--- src/rtl/sent_msg_composer_pkg.sv ---
// Shared constants for the outbound FIX message composer: tag ASCII codes, type codes,
// MsgType characters, the field-select enum and the FSM state encoding.
package sent_msg_composer_pkg;

  localparam int          VALUE_WIDTH_DEF   = 80;
  localparam int          COUNTER_DEPTH_DEF = 80;
  localparam logic [55:0] BEGIN_STRING_DEF  = 56'h4649582E342E33;
  localparam int          IDX_W             = 4;

  // type_i request codes
  localparam logic [3:0] TYPE_LOGON      = 4'h0;
  localparam logic [3:0] TYPE_HEARTBEAT  = 4'h1;
  localparam logic [3:0] TYPE_LOGOUT     = 4'h2;
  localparam logic [3:0] TYPE_RESEND_REQ = 4'h3;
  localparam logic [3:0] TYPE_GAP_FILL   = 4'h4;
  localparam logic [3:0] TYPE_RESET      = 4'h5;

  localparam logic [7:0] MSG_TYPE_LOGON     = 8'h41;
  localparam logic [7:0] MSG_TYPE_HEARTBEAT = 8'h30;
  localparam logic [7:0] MSG_TYPE_LOGOUT    = 8'h35;
  localparam logic [7:0] MSG_TYPE_RESEND    = 8'h32;
  localparam logic [7:0] MSG_TYPE_SEQ_RESET = 8'h34;

  localparam logic [7:0] CHAR_Y    = 8'h59;
  localparam logic [7:0] CHAR_N    = 8'h4E;
  localparam logic [7:0] CHAR_ZERO = 8'h30;

  localparam logic [31:0] TAG_8   = 32'h0000_0038;
  localparam logic [31:0] TAG_9   = 32'h0000_0039;
  localparam logic [31:0] TAG_35  = 32'h0000_3335;
  localparam logic [31:0] TAG_34  = 32'h0000_3334;
  localparam logic [31:0] TAG_49  = 32'h0000_3439;
  localparam logic [31:0] TAG_56  = 32'h0000_3536;
  localparam logic [31:0] TAG_52  = 32'h0000_3532;
  localparam logic [31:0] TAG_43  = 32'h0000_3433;
  localparam logic [31:0] TAG_122 = 32'h0031_3232;
  localparam logic [31:0] TAG_98  = 32'h0000_3938;
  localparam logic [31:0] TAG_108 = 32'h0031_3038;
  localparam logic [31:0] TAG_7   = 32'h0000_0037;
  localparam logic [31:0] TAG_16  = 32'h0000_3136;
  localparam logic [31:0] TAG_123 = 32'h0031_3233;
  localparam logic [31:0] TAG_36  = 32'h0000_3336;
  localparam logic [31:0] TAG_10  = 32'h0000_3130;

  typedef enum logic [3:0] {
    FS_BEGIN,
    FS_ZERO,
    FS_MSG_TYPE,
    FS_SEQ,
    FS_SENDER,
    FS_TARGET,
    FS_TIME,
    FS_CHAR_Y,
    FS_ORIG_TIME,
    FS_CHAR_ZERO,
    FS_HB_INT,
    FS_BEGIN_SEQ,
    FS_END_SEQ,
    FS_GAP_FLAG,
    FS_NEW_SEQ
  } field_sel_e;

  typedef struct packed {
    logic [31:0] tag;
    field_sel_e  sel;
    logic        last;
  } field_entry_t;

  localparam logic [1:0] S_IDLE = 2'd0;
  localparam logic [1:0] S_TAG  = 2'd1;
  localparam logic [1:0] S_VAL  = 2'd2;

  function automatic logic type_supported(input logic [3:0] t);
    return (t <= TYPE_RESET);
  endfunction

  function automatic logic [7:0] msg_type_char(input logic [3:0] t);
    logic [7:0] c;
    case (t)
      TYPE_LOGON:                c = MSG_TYPE_LOGON;
      TYPE_HEARTBEAT:            c = MSG_TYPE_HEARTBEAT;
      TYPE_LOGOUT:               c = MSG_TYPE_LOGOUT;
      TYPE_RESEND_REQ:           c = MSG_TYPE_RESEND;
      TYPE_GAP_FILL, TYPE_RESET: c = MSG_TYPE_SEQ_RESET;
      default:                   c = 8'h00;
    endcase
    return c;
  endfunction

endpackage

--- src/rtl/sent_msg_composer_if.sv ---
// Outbound tag/value beat stream between the composer (master) and the serializer (slave).
interface sent_msg_composer_if
  import sent_msg_composer_pkg::*;
#(
  parameter int VALUE_WIDTH = VALUE_WIDTH_DEF
);
  logic                   ready_i;
  logic                   tag_valid_o;
  logic [31:0]            tag_o;
  logic                   val_valid_o;
  logic [VALUE_WIDTH-1:0] val_o;
  logic                   start_of_message_o;
  logic                   end_of_message_o;

  modport master (
    input  ready_i,
    output tag_valid_o, tag_o, val_valid_o, val_o, start_of_message_o, end_of_message_o
  );

  modport slave (
    output ready_i,
    input  tag_valid_o, tag_o, val_valid_o, val_o, start_of_message_o, end_of_message_o
  );
endinterface

--- src/rtl/sent_msg_composer_field_table.sv ---
// Combinational message layout: (type, field index, poss-dup) -> {tag, value source, last}.
module sent_msg_field_table
  import sent_msg_composer_pkg::*;
(
  input  logic [3:0]       type_i,
  input  logic [IDX_W-1:0] idx_i,
  input  logic             poss_dup_i,
  output field_entry_t     entry_o
);

  logic [IDX_W-1:0] opt_base;
  logic [IDX_W-1:0] opt_idx;
  logic [IDX_W-1:0] opt_count;

  // Type-specific fields start after the 7 common fields and any poss-dup pair.
  assign opt_base  = poss_dup_i ? IDX_W'(9) : IDX_W'(7);
  assign opt_idx   = idx_i - opt_base;
  assign opt_count = (type_i == TYPE_HEARTBEAT || type_i == TYPE_LOGOUT) ? IDX_W'(0) : IDX_W'(2);

  always_comb begin
    entry_o = '{tag: TAG_10, sel: FS_ZERO, last: 1'b1};
    if (idx_i < IDX_W'(7)) begin
      entry_o.last = 1'b0;
      case (idx_i[2:0])
        3'd0:    begin entry_o.tag = TAG_8;  entry_o.sel = FS_BEGIN;    end
        3'd1:    begin entry_o.tag = TAG_9;  entry_o.sel = FS_ZERO;     end
        3'd2:    begin entry_o.tag = TAG_35; entry_o.sel = FS_MSG_TYPE; end
        3'd3:    begin entry_o.tag = TAG_34; entry_o.sel = FS_SEQ;      end
        3'd4:    begin entry_o.tag = TAG_49; entry_o.sel = FS_SENDER;   end
        3'd5:    begin entry_o.tag = TAG_56; entry_o.sel = FS_TARGET;   end
        default: begin entry_o.tag = TAG_52; entry_o.sel = FS_TIME;     end
      endcase
    end else if (poss_dup_i && idx_i == IDX_W'(7)) begin
      entry_o = '{tag: TAG_43, sel: FS_CHAR_Y, last: 1'b0};
    end else if (poss_dup_i && idx_i == IDX_W'(8)) begin
      entry_o = '{tag: TAG_122, sel: FS_ORIG_TIME, last: 1'b0};
    end else if (opt_idx < opt_count) begin
      entry_o.last = 1'b0;
      case (type_i)
        TYPE_LOGON: begin
          entry_o.tag = opt_idx[0] ? TAG_108 : TAG_98;
          entry_o.sel = opt_idx[0] ? FS_HB_INT : FS_CHAR_ZERO;
        end
        TYPE_RESEND_REQ: begin
          entry_o.tag = opt_idx[0] ? TAG_16 : TAG_7;
          entry_o.sel = opt_idx[0] ? FS_END_SEQ : FS_BEGIN_SEQ;
        end
        default: begin
          entry_o.tag = opt_idx[0] ? TAG_36 : TAG_123;
          entry_o.sel = opt_idx[0] ? FS_NEW_SEQ : FS_GAP_FLAG;
        end
      endcase
    end
  end

endmodule

--- src/rtl/sent_msg_composer.sv ---
// FIX session message composer: latches a send request and streams its tag/value beats.
// Optional PossDup support (tags 43/122) is enabled by defining FIX_TX_POSS_DUP_EN.
module sent_msg_composer
  import sent_msg_composer_pkg::*;
#(
  parameter int          VALUE_WIDTH   = VALUE_WIDTH_DEF,
  parameter int          COUNTER_DEPTH = COUNTER_DEPTH_DEF,
  parameter logic [55:0] BEGIN_STRING  = BEGIN_STRING_DEF
) (
  input  logic                     clk,
  input  logic                     rst,
  sent_msg_composer_if.master      tx,
  input  logic                     send_req_i,
  input  logic [3:0]               type_i,
  output logic                     busy_o,
  input  logic [COUNTER_DEPTH-1:0] msg_seq_num_i,
  input  logic [VALUE_WIDTH-1:0]   sender_comp_id_i,
  input  logic [VALUE_WIDTH-1:0]   target_comp_id_i,
  input  logic [VALUE_WIDTH-1:0]   sending_time_i,
  input  logic [VALUE_WIDTH-1:0]   heartbeat_int_i,
  input  logic [COUNTER_DEPTH-1:0] begin_seq_num_i,
  input  logic [COUNTER_DEPTH-1:0] end_seq_num_i,
  input  logic [COUNTER_DEPTH-1:0] new_seq_num_i,
`ifdef FIX_TX_POSS_DUP_EN
  input  logic                     poss_dup_i,
  input  logic [VALUE_WIDTH-1:0]   orig_sending_time_i,
`endif
  output logic                     done_o,
  output logic                     seq_inc_o,
  output logic                     error_o
);

  logic [1:0]               state_q, state_d;
  logic [IDX_W-1:0]         idx_q, idx_d;
  logic                     done_q, done_d;
  logic                     error_q, error_d;
  logic                     busy_q, busy_d;
  logic [3:0]               type_q, type_d;
  logic [COUNTER_DEPTH-1:0] seq_q, seq_d;
  logic [COUNTER_DEPTH-1:0] bseq_q, bseq_d;
  logic [COUNTER_DEPTH-1:0] eseq_q, eseq_d;
  logic [COUNTER_DEPTH-1:0] nseq_q, nseq_d;
  logic [VALUE_WIDTH-1:0]   sender_q, sender_d;
  logic [VALUE_WIDTH-1:0]   target_q, target_d;
  logic [VALUE_WIDTH-1:0]   time_q, time_d;
  logic [VALUE_WIDTH-1:0]   hb_q, hb_d;
  logic [VALUE_WIDTH-1:0]   orig_time_value;
  logic                     poss_dup_value;
  logic                     req_seen;
  logic                     accept;
  field_entry_t             entry;
  logic [VALUE_WIDTH-1:0]   val_mux;

`ifdef FIX_TX_POSS_DUP_EN
  logic                   poss_dup_q, poss_dup_d;
  logic [VALUE_WIDTH-1:0] orig_time_q, orig_time_d;

  always_comb begin
    poss_dup_d  = accept ? poss_dup_i : poss_dup_q;
    orig_time_d = accept ? orig_sending_time_i : orig_time_q;
  end

  always_ff @(posedge clk or posedge rst) begin
    if (rst) begin
      poss_dup_q  <= 1'b0;
      orig_time_q <= '0;
    end else begin
      poss_dup_q  <= poss_dup_d;
      orig_time_q <= orig_time_d;
    end
  end

  assign poss_dup_value  = poss_dup_q;
  assign orig_time_value = orig_time_q;
`else
  assign poss_dup_value  = 1'b0;
  assign orig_time_value = '0;
`endif

  assign req_seen = send_req_i && !busy_q && (state_q == S_IDLE);
  assign accept   = req_seen && type_supported(type_i);

  sent_msg_field_table u_field_table (
    .type_i     (type_q),
    .idx_i      (idx_q),
    .poss_dup_i (poss_dup_value),
    .entry_o    (entry)
  );

  always_comb begin
    state_d = state_q;
    idx_d   = idx_q;
    done_d  = 1'b0;
    error_d = 1'b0;
    case (state_q)
      S_IDLE: begin
        if (req_seen) begin
          if (accept) begin
            state_d = S_TAG;
            idx_d   = '0;
          end else begin
            error_d = 1'b1;
          end
        end
      end
      S_TAG: if (tx.ready_i) state_d = S_VAL;
      S_VAL: begin
        if (tx.ready_i) begin
          if (entry.last) begin
            state_d = S_IDLE;
            idx_d   = '0;
            done_d  = 1'b1;
          end else begin
            state_d = S_TAG;
            idx_d   = idx_q + IDX_W'(1);
          end
        end
      end
      default: begin
        state_d = S_IDLE;
        idx_d   = '0;
      end
    endcase
    // busy spans the done cycle so a request arriving with done_o is dropped
    busy_d = (state_d != S_IDLE) || done_d;
  end

  always_comb begin
    type_d   = accept ? type_i           : type_q;
    seq_d    = accept ? msg_seq_num_i    : seq_q;
    bseq_d   = accept ? begin_seq_num_i  : bseq_q;
    eseq_d   = accept ? end_seq_num_i    : eseq_q;
    nseq_d   = accept ? new_seq_num_i    : nseq_q;
    sender_d = accept ? sender_comp_id_i : sender_q;
    target_d = accept ? target_comp_id_i : target_q;
    time_d   = accept ? sending_time_i   : time_q;
    hb_d     = accept ? heartbeat_int_i  : hb_q;
  end

  always_ff @(posedge clk or posedge rst) begin
    if (rst) begin
      state_q  <= S_IDLE;
      idx_q    <= '0;
      done_q   <= 1'b0;
      error_q  <= 1'b0;
      busy_q   <= 1'b0;
      type_q   <= '0;
      seq_q    <= '0;
      bseq_q   <= '0;
      eseq_q   <= '0;
      nseq_q   <= '0;
      sender_q <= '0;
      target_q <= '0;
      time_q   <= '0;
      hb_q     <= '0;
    end else begin
      state_q  <= state_d;
      idx_q    <= idx_d;
      done_q   <= done_d;
      error_q  <= error_d;
      busy_q   <= busy_d;
      type_q   <= type_d;
      seq_q    <= seq_d;
      bseq_q   <= bseq_d;
      eseq_q   <= eseq_d;
      nseq_q   <= nseq_d;
      sender_q <= sender_d;
      target_q <= target_d;
      time_q   <= time_d;
      hb_q     <= hb_d;
    end
  end

  always_comb begin
    val_mux = '0;
    case (entry.sel)
      FS_BEGIN:     val_mux = VALUE_WIDTH'(BEGIN_STRING);
      FS_MSG_TYPE:  val_mux = VALUE_WIDTH'(msg_type_char(type_q));
      FS_SEQ:       val_mux = VALUE_WIDTH'(seq_q);
      FS_SENDER:    val_mux = sender_q;
      FS_TARGET:    val_mux = target_q;
      FS_TIME:      val_mux = time_q;
      FS_CHAR_Y:    val_mux = VALUE_WIDTH'(CHAR_Y);
      FS_ORIG_TIME: val_mux = orig_time_value;
      FS_CHAR_ZERO: val_mux = VALUE_WIDTH'(CHAR_ZERO);
      FS_HB_INT:    val_mux = hb_q;
      FS_BEGIN_SEQ: val_mux = VALUE_WIDTH'(bseq_q);
      FS_END_SEQ:   val_mux = VALUE_WIDTH'(eseq_q);
      FS_GAP_FLAG:  val_mux = VALUE_WIDTH'((type_q == TYPE_GAP_FILL) ? CHAR_Y : CHAR_N);
      FS_NEW_SEQ:   val_mux = VALUE_WIDTH'(nseq_q);
      default:      val_mux = '0;
    endcase
  end

  // Tag/value buses are forced to zero outside their beats so idle and reset read as all-0.
  assign tx.tag_valid_o        = (state_q == S_TAG);
  assign tx.val_valid_o        = (state_q == S_VAL);
  assign tx.tag_o              = (state_q == S_TAG) ? entry.tag : 32'h0;
  assign tx.val_o              = (state_q == S_VAL) ? val_mux : '0;
  assign tx.start_of_message_o = (state_q == S_TAG) && (idx_q == '0);
  assign tx.end_of_message_o   = (state_q != S_IDLE) && entry.last;

  assign busy_o    = busy_q;
  assign done_o    = done_q;
  assign seq_inc_o = done_q;
  assign error_o   = error_q;

endmodule

--- src/flat_wrapper.sv ---
// flat-port wrapper written by rule: the top's interface ports become plain ports
module sent_msg_composer_flat import sent_msg_composer_pkg::*;
#(
  parameter int          VALUE_WIDTH   = VALUE_WIDTH_DEF,
  parameter int          COUNTER_DEPTH = COUNTER_DEPTH_DEF,
  parameter logic [55:0] BEGIN_STRING  = BEGIN_STRING_DEF
)
  (clk, rst, send_req_i, type_i, busy_o, msg_seq_num_i, sender_comp_id_i, target_comp_id_i, sending_time_i, heartbeat_int_i, begin_seq_num_i, end_seq_num_i, new_seq_num_i, done_o, seq_inc_o, error_o, tx_ready_i, tx_tag_valid_o, tx_tag_o, tx_val_valid_o, tx_val_o, tx_start_of_message_o, tx_end_of_message_o);
  sent_msg_composer_if #(.VALUE_WIDTH(VALUE_WIDTH)) tx_i ();
  input  logic clk;
  input  logic rst;
  input  logic send_req_i;
  input  logic [3:0] type_i;
  output logic busy_o;
  input  logic [COUNTER_DEPTH-1:0] msg_seq_num_i;
  input  logic [VALUE_WIDTH-1:0] sender_comp_id_i;
  input  logic [VALUE_WIDTH-1:0] target_comp_id_i;
  input  logic [VALUE_WIDTH-1:0] sending_time_i;
  input  logic [VALUE_WIDTH-1:0] heartbeat_int_i;
  input  logic [COUNTER_DEPTH-1:0] begin_seq_num_i;
  input  logic [COUNTER_DEPTH-1:0] end_seq_num_i;
  input  logic [COUNTER_DEPTH-1:0] new_seq_num_i;
  output logic done_o;
  output logic seq_inc_o;
  output logic error_o;
  input wire logic [$bits(tx_i.ready_i)-1:0] tx_ready_i;
  output wire logic [$bits(tx_i.tag_valid_o)-1:0] tx_tag_valid_o;
  output wire logic [$bits(tx_i.tag_o)-1:0] tx_tag_o;
  output wire logic [$bits(tx_i.val_valid_o)-1:0] tx_val_valid_o;
  output wire logic [$bits(tx_i.val_o)-1:0] tx_val_o;
  output wire logic [$bits(tx_i.start_of_message_o)-1:0] tx_start_of_message_o;
  output wire logic [$bits(tx_i.end_of_message_o)-1:0] tx_end_of_message_o;
  assign tx_i.ready_i = tx_ready_i;
  assign tx_tag_valid_o = tx_i.tag_valid_o;
  assign tx_tag_o = tx_i.tag_o;
  assign tx_val_valid_o = tx_i.val_valid_o;
  assign tx_val_o = tx_i.val_o;
  assign tx_start_of_message_o = tx_i.start_of_message_o;
  assign tx_end_of_message_o = tx_i.end_of_message_o;
  sent_msg_composer #(.VALUE_WIDTH(VALUE_WIDTH), .COUNTER_DEPTH(COUNTER_DEPTH), .BEGIN_STRING(BEGIN_STRING)) u_core (.clk(clk), .rst(rst), .tx(tx_i), .send_req_i(send_req_i), .type_i(type_i), .busy_o(busy_o), .msg_seq_num_i(msg_seq_num_i), .sender_comp_id_i(sender_comp_id_i), .target_comp_id_i(target_comp_id_i), .sending_time_i(sending_time_i), .heartbeat_int_i(heartbeat_int_i), .begin_seq_num_i(begin_seq_num_i), .end_seq_num_i(end_seq_num_i), .new_seq_num_i(new_seq_num_i), .done_o(done_o), .seq_inc_o(seq_inc_o), .error_o(error_o));
endmodule
--- config.mk ---
export PLATFORM = asap7
export DESIGN_NAME = sent_msg_composer_flat
export DESIGN_NICKNAME = d
export VERILOG_FILES = /design/src/rtl/sent_msg_composer_pkg.sv /design/src/rtl/sent_msg_composer_if.sv /design/src/rtl/sent_msg_composer_field_table.sv /design/src/rtl/sent_msg_composer.sv /design/src/flat_wrapper.sv
export SDC_FILE = /design/constraint.sdc
export NUM_CORES = 2
export LEC_CHECK = 0
export BUFFER_PORTS_ARGS = -buffer_cell BUFx2_ASAP7_75t_R
export CORE_ASPECT_RATIO = 0.75
export CORE_MARGIN = 1
export CORE_UTILIZATION = 40
export CORNER = BC
export CTS_BUF_LIST = BUFx8_ASAP7_75t_R
export DETAILED_ROUTE_END_ITERATION = 12
export PLACE_DENSITY = 0.69
export SYNTH_ARGS = -nofsm -noshare
export SYNTH_HDL_FRONTEND = slang
export SYNTH_SLANG_ARGS = --single-unit
--- constraint.sdc ---
# times in ps, capacitances in fF
create_clock -name clk -period 2150 [get_ports clk]
set_input_delay 645 -clock clk [delete_from_list [all_inputs] [get_ports clk]]
set_output_delay 645 -clock clk [all_outputs]
set_load 0.5 [all_outputs]
Word-level counts from Yosys, hierarchy flattened
Index checks and enable logic that the tools add are counted.
Widths: inputs -> output; s select.
- input bits: 648
- word-level logic and storage cells: 97
- output and inout bits: 120
- flip-flop bits (word level): 653
- bitwise logic cells: 1
- $lt $le $gt $ge: 3
- multiplexer cells: 33
- reduce and logical (&&, ||, !) cells: 17
- add/sub/neg operators: 2
- equal/unequal tests: 27
- operator list (cell ; count):
    $pmux 80 s13 ; 1
    $pmux 18 s6 ; 1
    $mux 80 ; 1
    $pmux 26 s2 ; 1
    $mux 22 ; 2
    $mux 37 ; 1
    $pmux 7 s5 ; 1
    $mux 32 ; 1
    $mux 27 ; 1
    $eq 4x3->1 const B ; 6
    $eq 4x4->1 const B ; 6
    $eq 4x2->1 const B ; 4
    $mux 4 ; 4
    $mux 14 ; 1
    $mux 2 ; 7
    $logic_not 4->1 ; 3
    $pmux 4 s3 ; 1
    $mux 1 ; 7
    $eq 3x2->1 const B ; 2
    $eq 3x3->1 const B ; 2
    $pmux 2 s3 ; 1
    $logic_and 1x1->1 ; 5
    $mux 5 ; 1
    $add 4x1->4 const B ; 1
    other kinds (19) ; 22

Logic depth before layout (Yosys ltp)
- depth after elaboration: 11
- gate-level depth with buffers: 10
- gate-level depth less buffers: 6

By module
Synthesis repeated with hierarchy kept, for this count alone.
- cells, all modules: 2914
- area, all modules: 469.534 um^2
- by module, submodules not included (module ; sequential area each (um^2) ; instances ; area an instance (um^2) ; cells an instance):
    sent_msg_composer ; 247.539 ; 1 ; 459.707 ; 2810
    sent_msg_field_table ; 0.000 ; 1 ; 9.827 ; 104

Least setup slack after synthesis
No wires, ideal clock.
- path kind: register to output
- start: register u_core.idx_q[3]
- end: output port tx_tag_o[13]
- data required time: 1505.0 ps
- arrival: 224.9 ps
- stages on the path, launching flop included: 10
- path slack: 1280.1 ps
- path buffers: 4
- cell sequence: DFFASRHQNx1 > INVx1 > OR3x1 > OA21x2 > BUFx6f > OR3x1 > BUFx6f > BUFx12f > OA211x2 > BUFx2
- cells in the longest elaborated chain, start to end: 5
- elaborated cells between the ends (all ways): 6
- those cells by class: 1 x add/sub; 2 x order compare; 3 x mux
- ends and longest elaborated chain (what ; RTL line ; source):
    start, declared ; sent_msg_composer.sv:34 ; logic [IDX_W-1:0] idx_q, idx_d;
    start signal, assigned ; sent_msg_composer.sv:158 ; idx_q <= idx_d;
    $sub 4x3->4 ; sent_msg_composer_field_table.sv:17 ; assign opt_idx = idx_i - opt_base;
    $lt 4x2->1 ; sent_msg_composer_field_table.sv:37 ; end else if (opt_idx < opt_count) begin
    $mux 27 ; sent_msg_composer_field_table.sv:37 ;
    $mux 37 (*) ; sent_msg_composer_field_table.sv:22 ; if (idx_i < IDX_W'(7)) begin
    $mux 32 (*) ; sent_msg_composer.sv:198 ; assign tx.tag_o = (state_q == S_TAG) ? entry.tag : 32'h0;
    end, declared ; flat_wrapper.sv:28 ; output wire logic [$bits(tx_i.tag_o)-1:0] tx_tag_o;
Every way passes the cells marked *; elsewhere a longest branch is shown, timed or not.

Worst setup path in the final report
Ends and elaborated chain as after synthesis.

==> results.ini <==
[synthesis]
netlist_top_cells_area = DFFASRHQNx1 (53%), OA21x2 (15%), NAND2x1 (12%)
synth_warnings = 1
synth_common_cells = OA21x2 (696), DFFASRHQNx1 (653), NAND2x1 (648)
synth_comb_area_leader = compound AO/OA/AOI/OAI gates
synth_seq_area_share = 0.5301
netlist.top_cell.by_area = DFFASRHQNx1
synth_top_area_frac = 0.5301
synth_fa_ha_area_frac = 0
synth_xor_area_frac = 0.0006869
ys_types = 38
synth_compound_area_frac = 0.2593
synth_ff_type = DFFASRHQNx1
synthMostInstantiatedCell = OA21x2
ys_async_sr_fraction = 1.000
avgSynthCellArea_sq_um = 0.1639
synth-simple-area-share = 0.1626
synth_cells = 2849
yosys_register_bits = 653
netlist_area_sq_um = 466.9

[power_and_ir_drop]
p_seq_frac = 0.462
power-per-cell-area_nw_per_um2 = 3769
internal_power_mw = 1.446
ir_worst_vdd_uv = 925.5
comb_power_share = 0.355
switchingPower_uw = 672.8
clockPowerShare = 0.183
sw_frac_of_total = 0.3175
p_leak_nw = 282.9

[cts]
cts-resized-gates = 0
htree_levels = 3
numCtsBuffers = 77
cts_max_path_buffers = 3
clock_latency_ps = 74
cts_hold_buf = 0
post-cts-setup-buffer-count = 0
cts-root-buf = BUFx8
clkSinkCount = 653
cts_tree = done
clk_pin_slew_ps = 12

[drt]
wl_per_cell_um = 3.153
drc = 0
wl_m4_mm = 1.859
drt_iter0_markers = 939
wirelength_mm = 14.01
m2_length_mm = 4.673
ant_nets = 0
dr.pass1.iters = 5
vias = 35020
wl_m3_mm = 6.055
vias_per_cell = 7.881
top_layer_used = M7

[timing]
hold_viol_final = 0
finalMaxSlewViolations = 133
period_needed_ps = 1189
fin_setup_tns_ps = 0
fin_skew_ps = 5.885
period_share = 0.5530
tightest_slew_ps = 383.0
setup_viol = 0
fmax_mhz = 841.0
rsz0062_at_grt = false
maxSlewHeadroom = -0.1970

[floorplan]
die_area_sq_um = 1309
initial_utilization = 0.4025
core_sq_um = 1160
top_level_ports = 768
placementRows = 109
die_w_um = 41.45
die_h_um = 31.59

[grt]
grt_overflow = 0
grt_first_pass_wirelength_mm = 19.65
grt_usage = 0.1242
grt_start_max_net_pins = 130
grt_pass1_vias = 30460

[place]
dp_hpwl_mm = 9.719
place_congestion = 0.5829
port_buffers = 750

[worst_setup_path]
cp.required_ps = 1505
end_kind = primary output
worst_path_max_delay_cell = INVx1
cpLargestDelayFamily = buffers and inverters
crit_type = register to primary output
start_kind = register
worstPathCellList = INVx1 > OR3x1 > OA21x2 > OR3x2 > BUFx3 > OA211x2 > BUFx2
worstReg2RegStart = u_core.state_q[1]$_DFF_PP0_
crit_fanout = 37
worstSetupStartpoint = u_core.idx_q[3]$_DFFE_PP0P_
max_stage_delay_ps = 69
crit_arrival_ps = 544
crit_buf_inv = 3

[layout]
drive_above_1_share = 0.4350
antenna_cells = 0
syn_to_final_growth_pct = 20.41
seq_area_sq_um = 247.5
nFillCells = 5824
final_nets = 4760
multi_input_comb_area_sq_um = 197.5
post-route-util = 0.4846

[worst_hold_path]
hp-start = u_core.hb_q[9]$_DFFE_PP0P_
holdCritPathClass = register to register

[job]
max-cap-violations = 0

[status]
outcome = finished, violations left
violations = max-slew violations

==> per-stage QoR <==
step / instance area, sq um / hold slack [ps] / worst slack (ps) / std cells / power, mW
final: 562.2 / 47.72 / 961.0 / 4443 / 2.119
after global routing: 562.2 / 48.70 / 939.4 / 4443 / 2.175
after CTS: 561.9 / 47.58 / 953.9 / 4442 / 2.111
after detailed placement: 541.5 / 47.25 / 1039 / 4305 / 1.727
after global placement: 541.5 / 46.97 / 1040 / 4305 / 1.720
after floorplan: 496.2 / 46.08 / 244.7 / 3517 / 1.654
==> sequential cells by signal (all words and copies together) (netlist names) <==
register         flops
u_core.bseq_q       80
u_core.eseq_q       80
u_core.hb_q         80
u_core.nseq_q       80
u_core.sender_q     80
u_core.seq_q        80
u_core.target_q     80
u_core.time_q       80
u_core.idx_q         4
u_core.type_q        4
u_core.state_q       2
u_core.busy_o        1
u_core.done_o        1
u_core.error_o       1
==> path summary, 6_finish.rpt <==
kind,to,slack [ps],cells past startpoint
max reg2reg,u_core.bseq_q[31]$_DFFE_PP0P_,1527,7
min,u_core.hb_q[9]$_DFFE_PP0P_,48,2
max in group asynchronous,u_core.bseq_q[39]$_DFFE_PP0P_,1184,6
max,tx_tag_o[13],961,7
min in group asynchronous,u_core.bseq_q[1]$_DFFE_PP0P_,594,2
min reg2reg,u_core.hb_q[9]$_DFFE_PP0P_,48,2
==> cell type report <==
| class | count | share of cell area |
|---|---|---|
| repair buffers | 785 | 0.1045 |
| clock inverters | 39 | 0.005783 |
| inverters | 17 | 0.001400 |
| flip-flops and latches | 653 | 0.4403 |
| multi-input cells | 1908 | 0.3513 |
| well taps | 273 | 0.01416 |
| clock buffers | 98 | 0.03050 |
| tie cells | 670 | 0.05212 |
==> routing by layer <==
layer	vias up	GRT usage
M6	12	0.003450
M2	19610	0.2779
M1	11850	-
M5	32	0.07207
M4	787	0.04932
M3	2728	0.2203
M7	-	0
==> power by group through the flow <==
| stage | clock network, mW | logic (mW) | registers [mW] |
|---|---|---|---|
| 2_1_floorplan | 0 | 0.652 | 1.00 |
| 3_3_place_gp | 0 | 0.734 | 0.986 |
| 3_5_place_dp | 0 | 0.741 | 0.986 |
| 4_1_cts | 0.390 | 0.744 | 0.978 |
| 5_1_grt | 0.405 | 0.780 | 0.991 |
| 6_report | 0.388 | 0.752 | 0.980 |
==> logic make-up after synthesis <==
| kind of cell | after synthesis |
|---|---|
| AO/OA/AOI/OAI | 1052 |
| XOR/XNOR | 2 |
| buffers and inverters | 286 |
| flip-flops | 653 |
| other | 2 |
| AND/OR/NAND/NOR | 854 |
==> cell usage in the layout (no fill, tap or decap), drive strengths merged, types with 24 or more instances in the layout <==
cell type / count
INV: 52
OA22: 79
OA21: 696
OR2: 31
OAI22: 105
AND3: 34
BUF: 883
OR3: 57
OA222: 49
AND4: 24
DFFASRHQN: 653
AOI21: 59
NAND2: 650
OR4: 39
TIEHI: 653
==> tightest hold or removal path, delay by kind of cell (launching register included) <==
family             cells  cell delay, ps
DFF                    1              41
AOI/OAI and AO/OA      1              12
and+or+nand+nor        1               7
(Power assumes the default switching activity.)
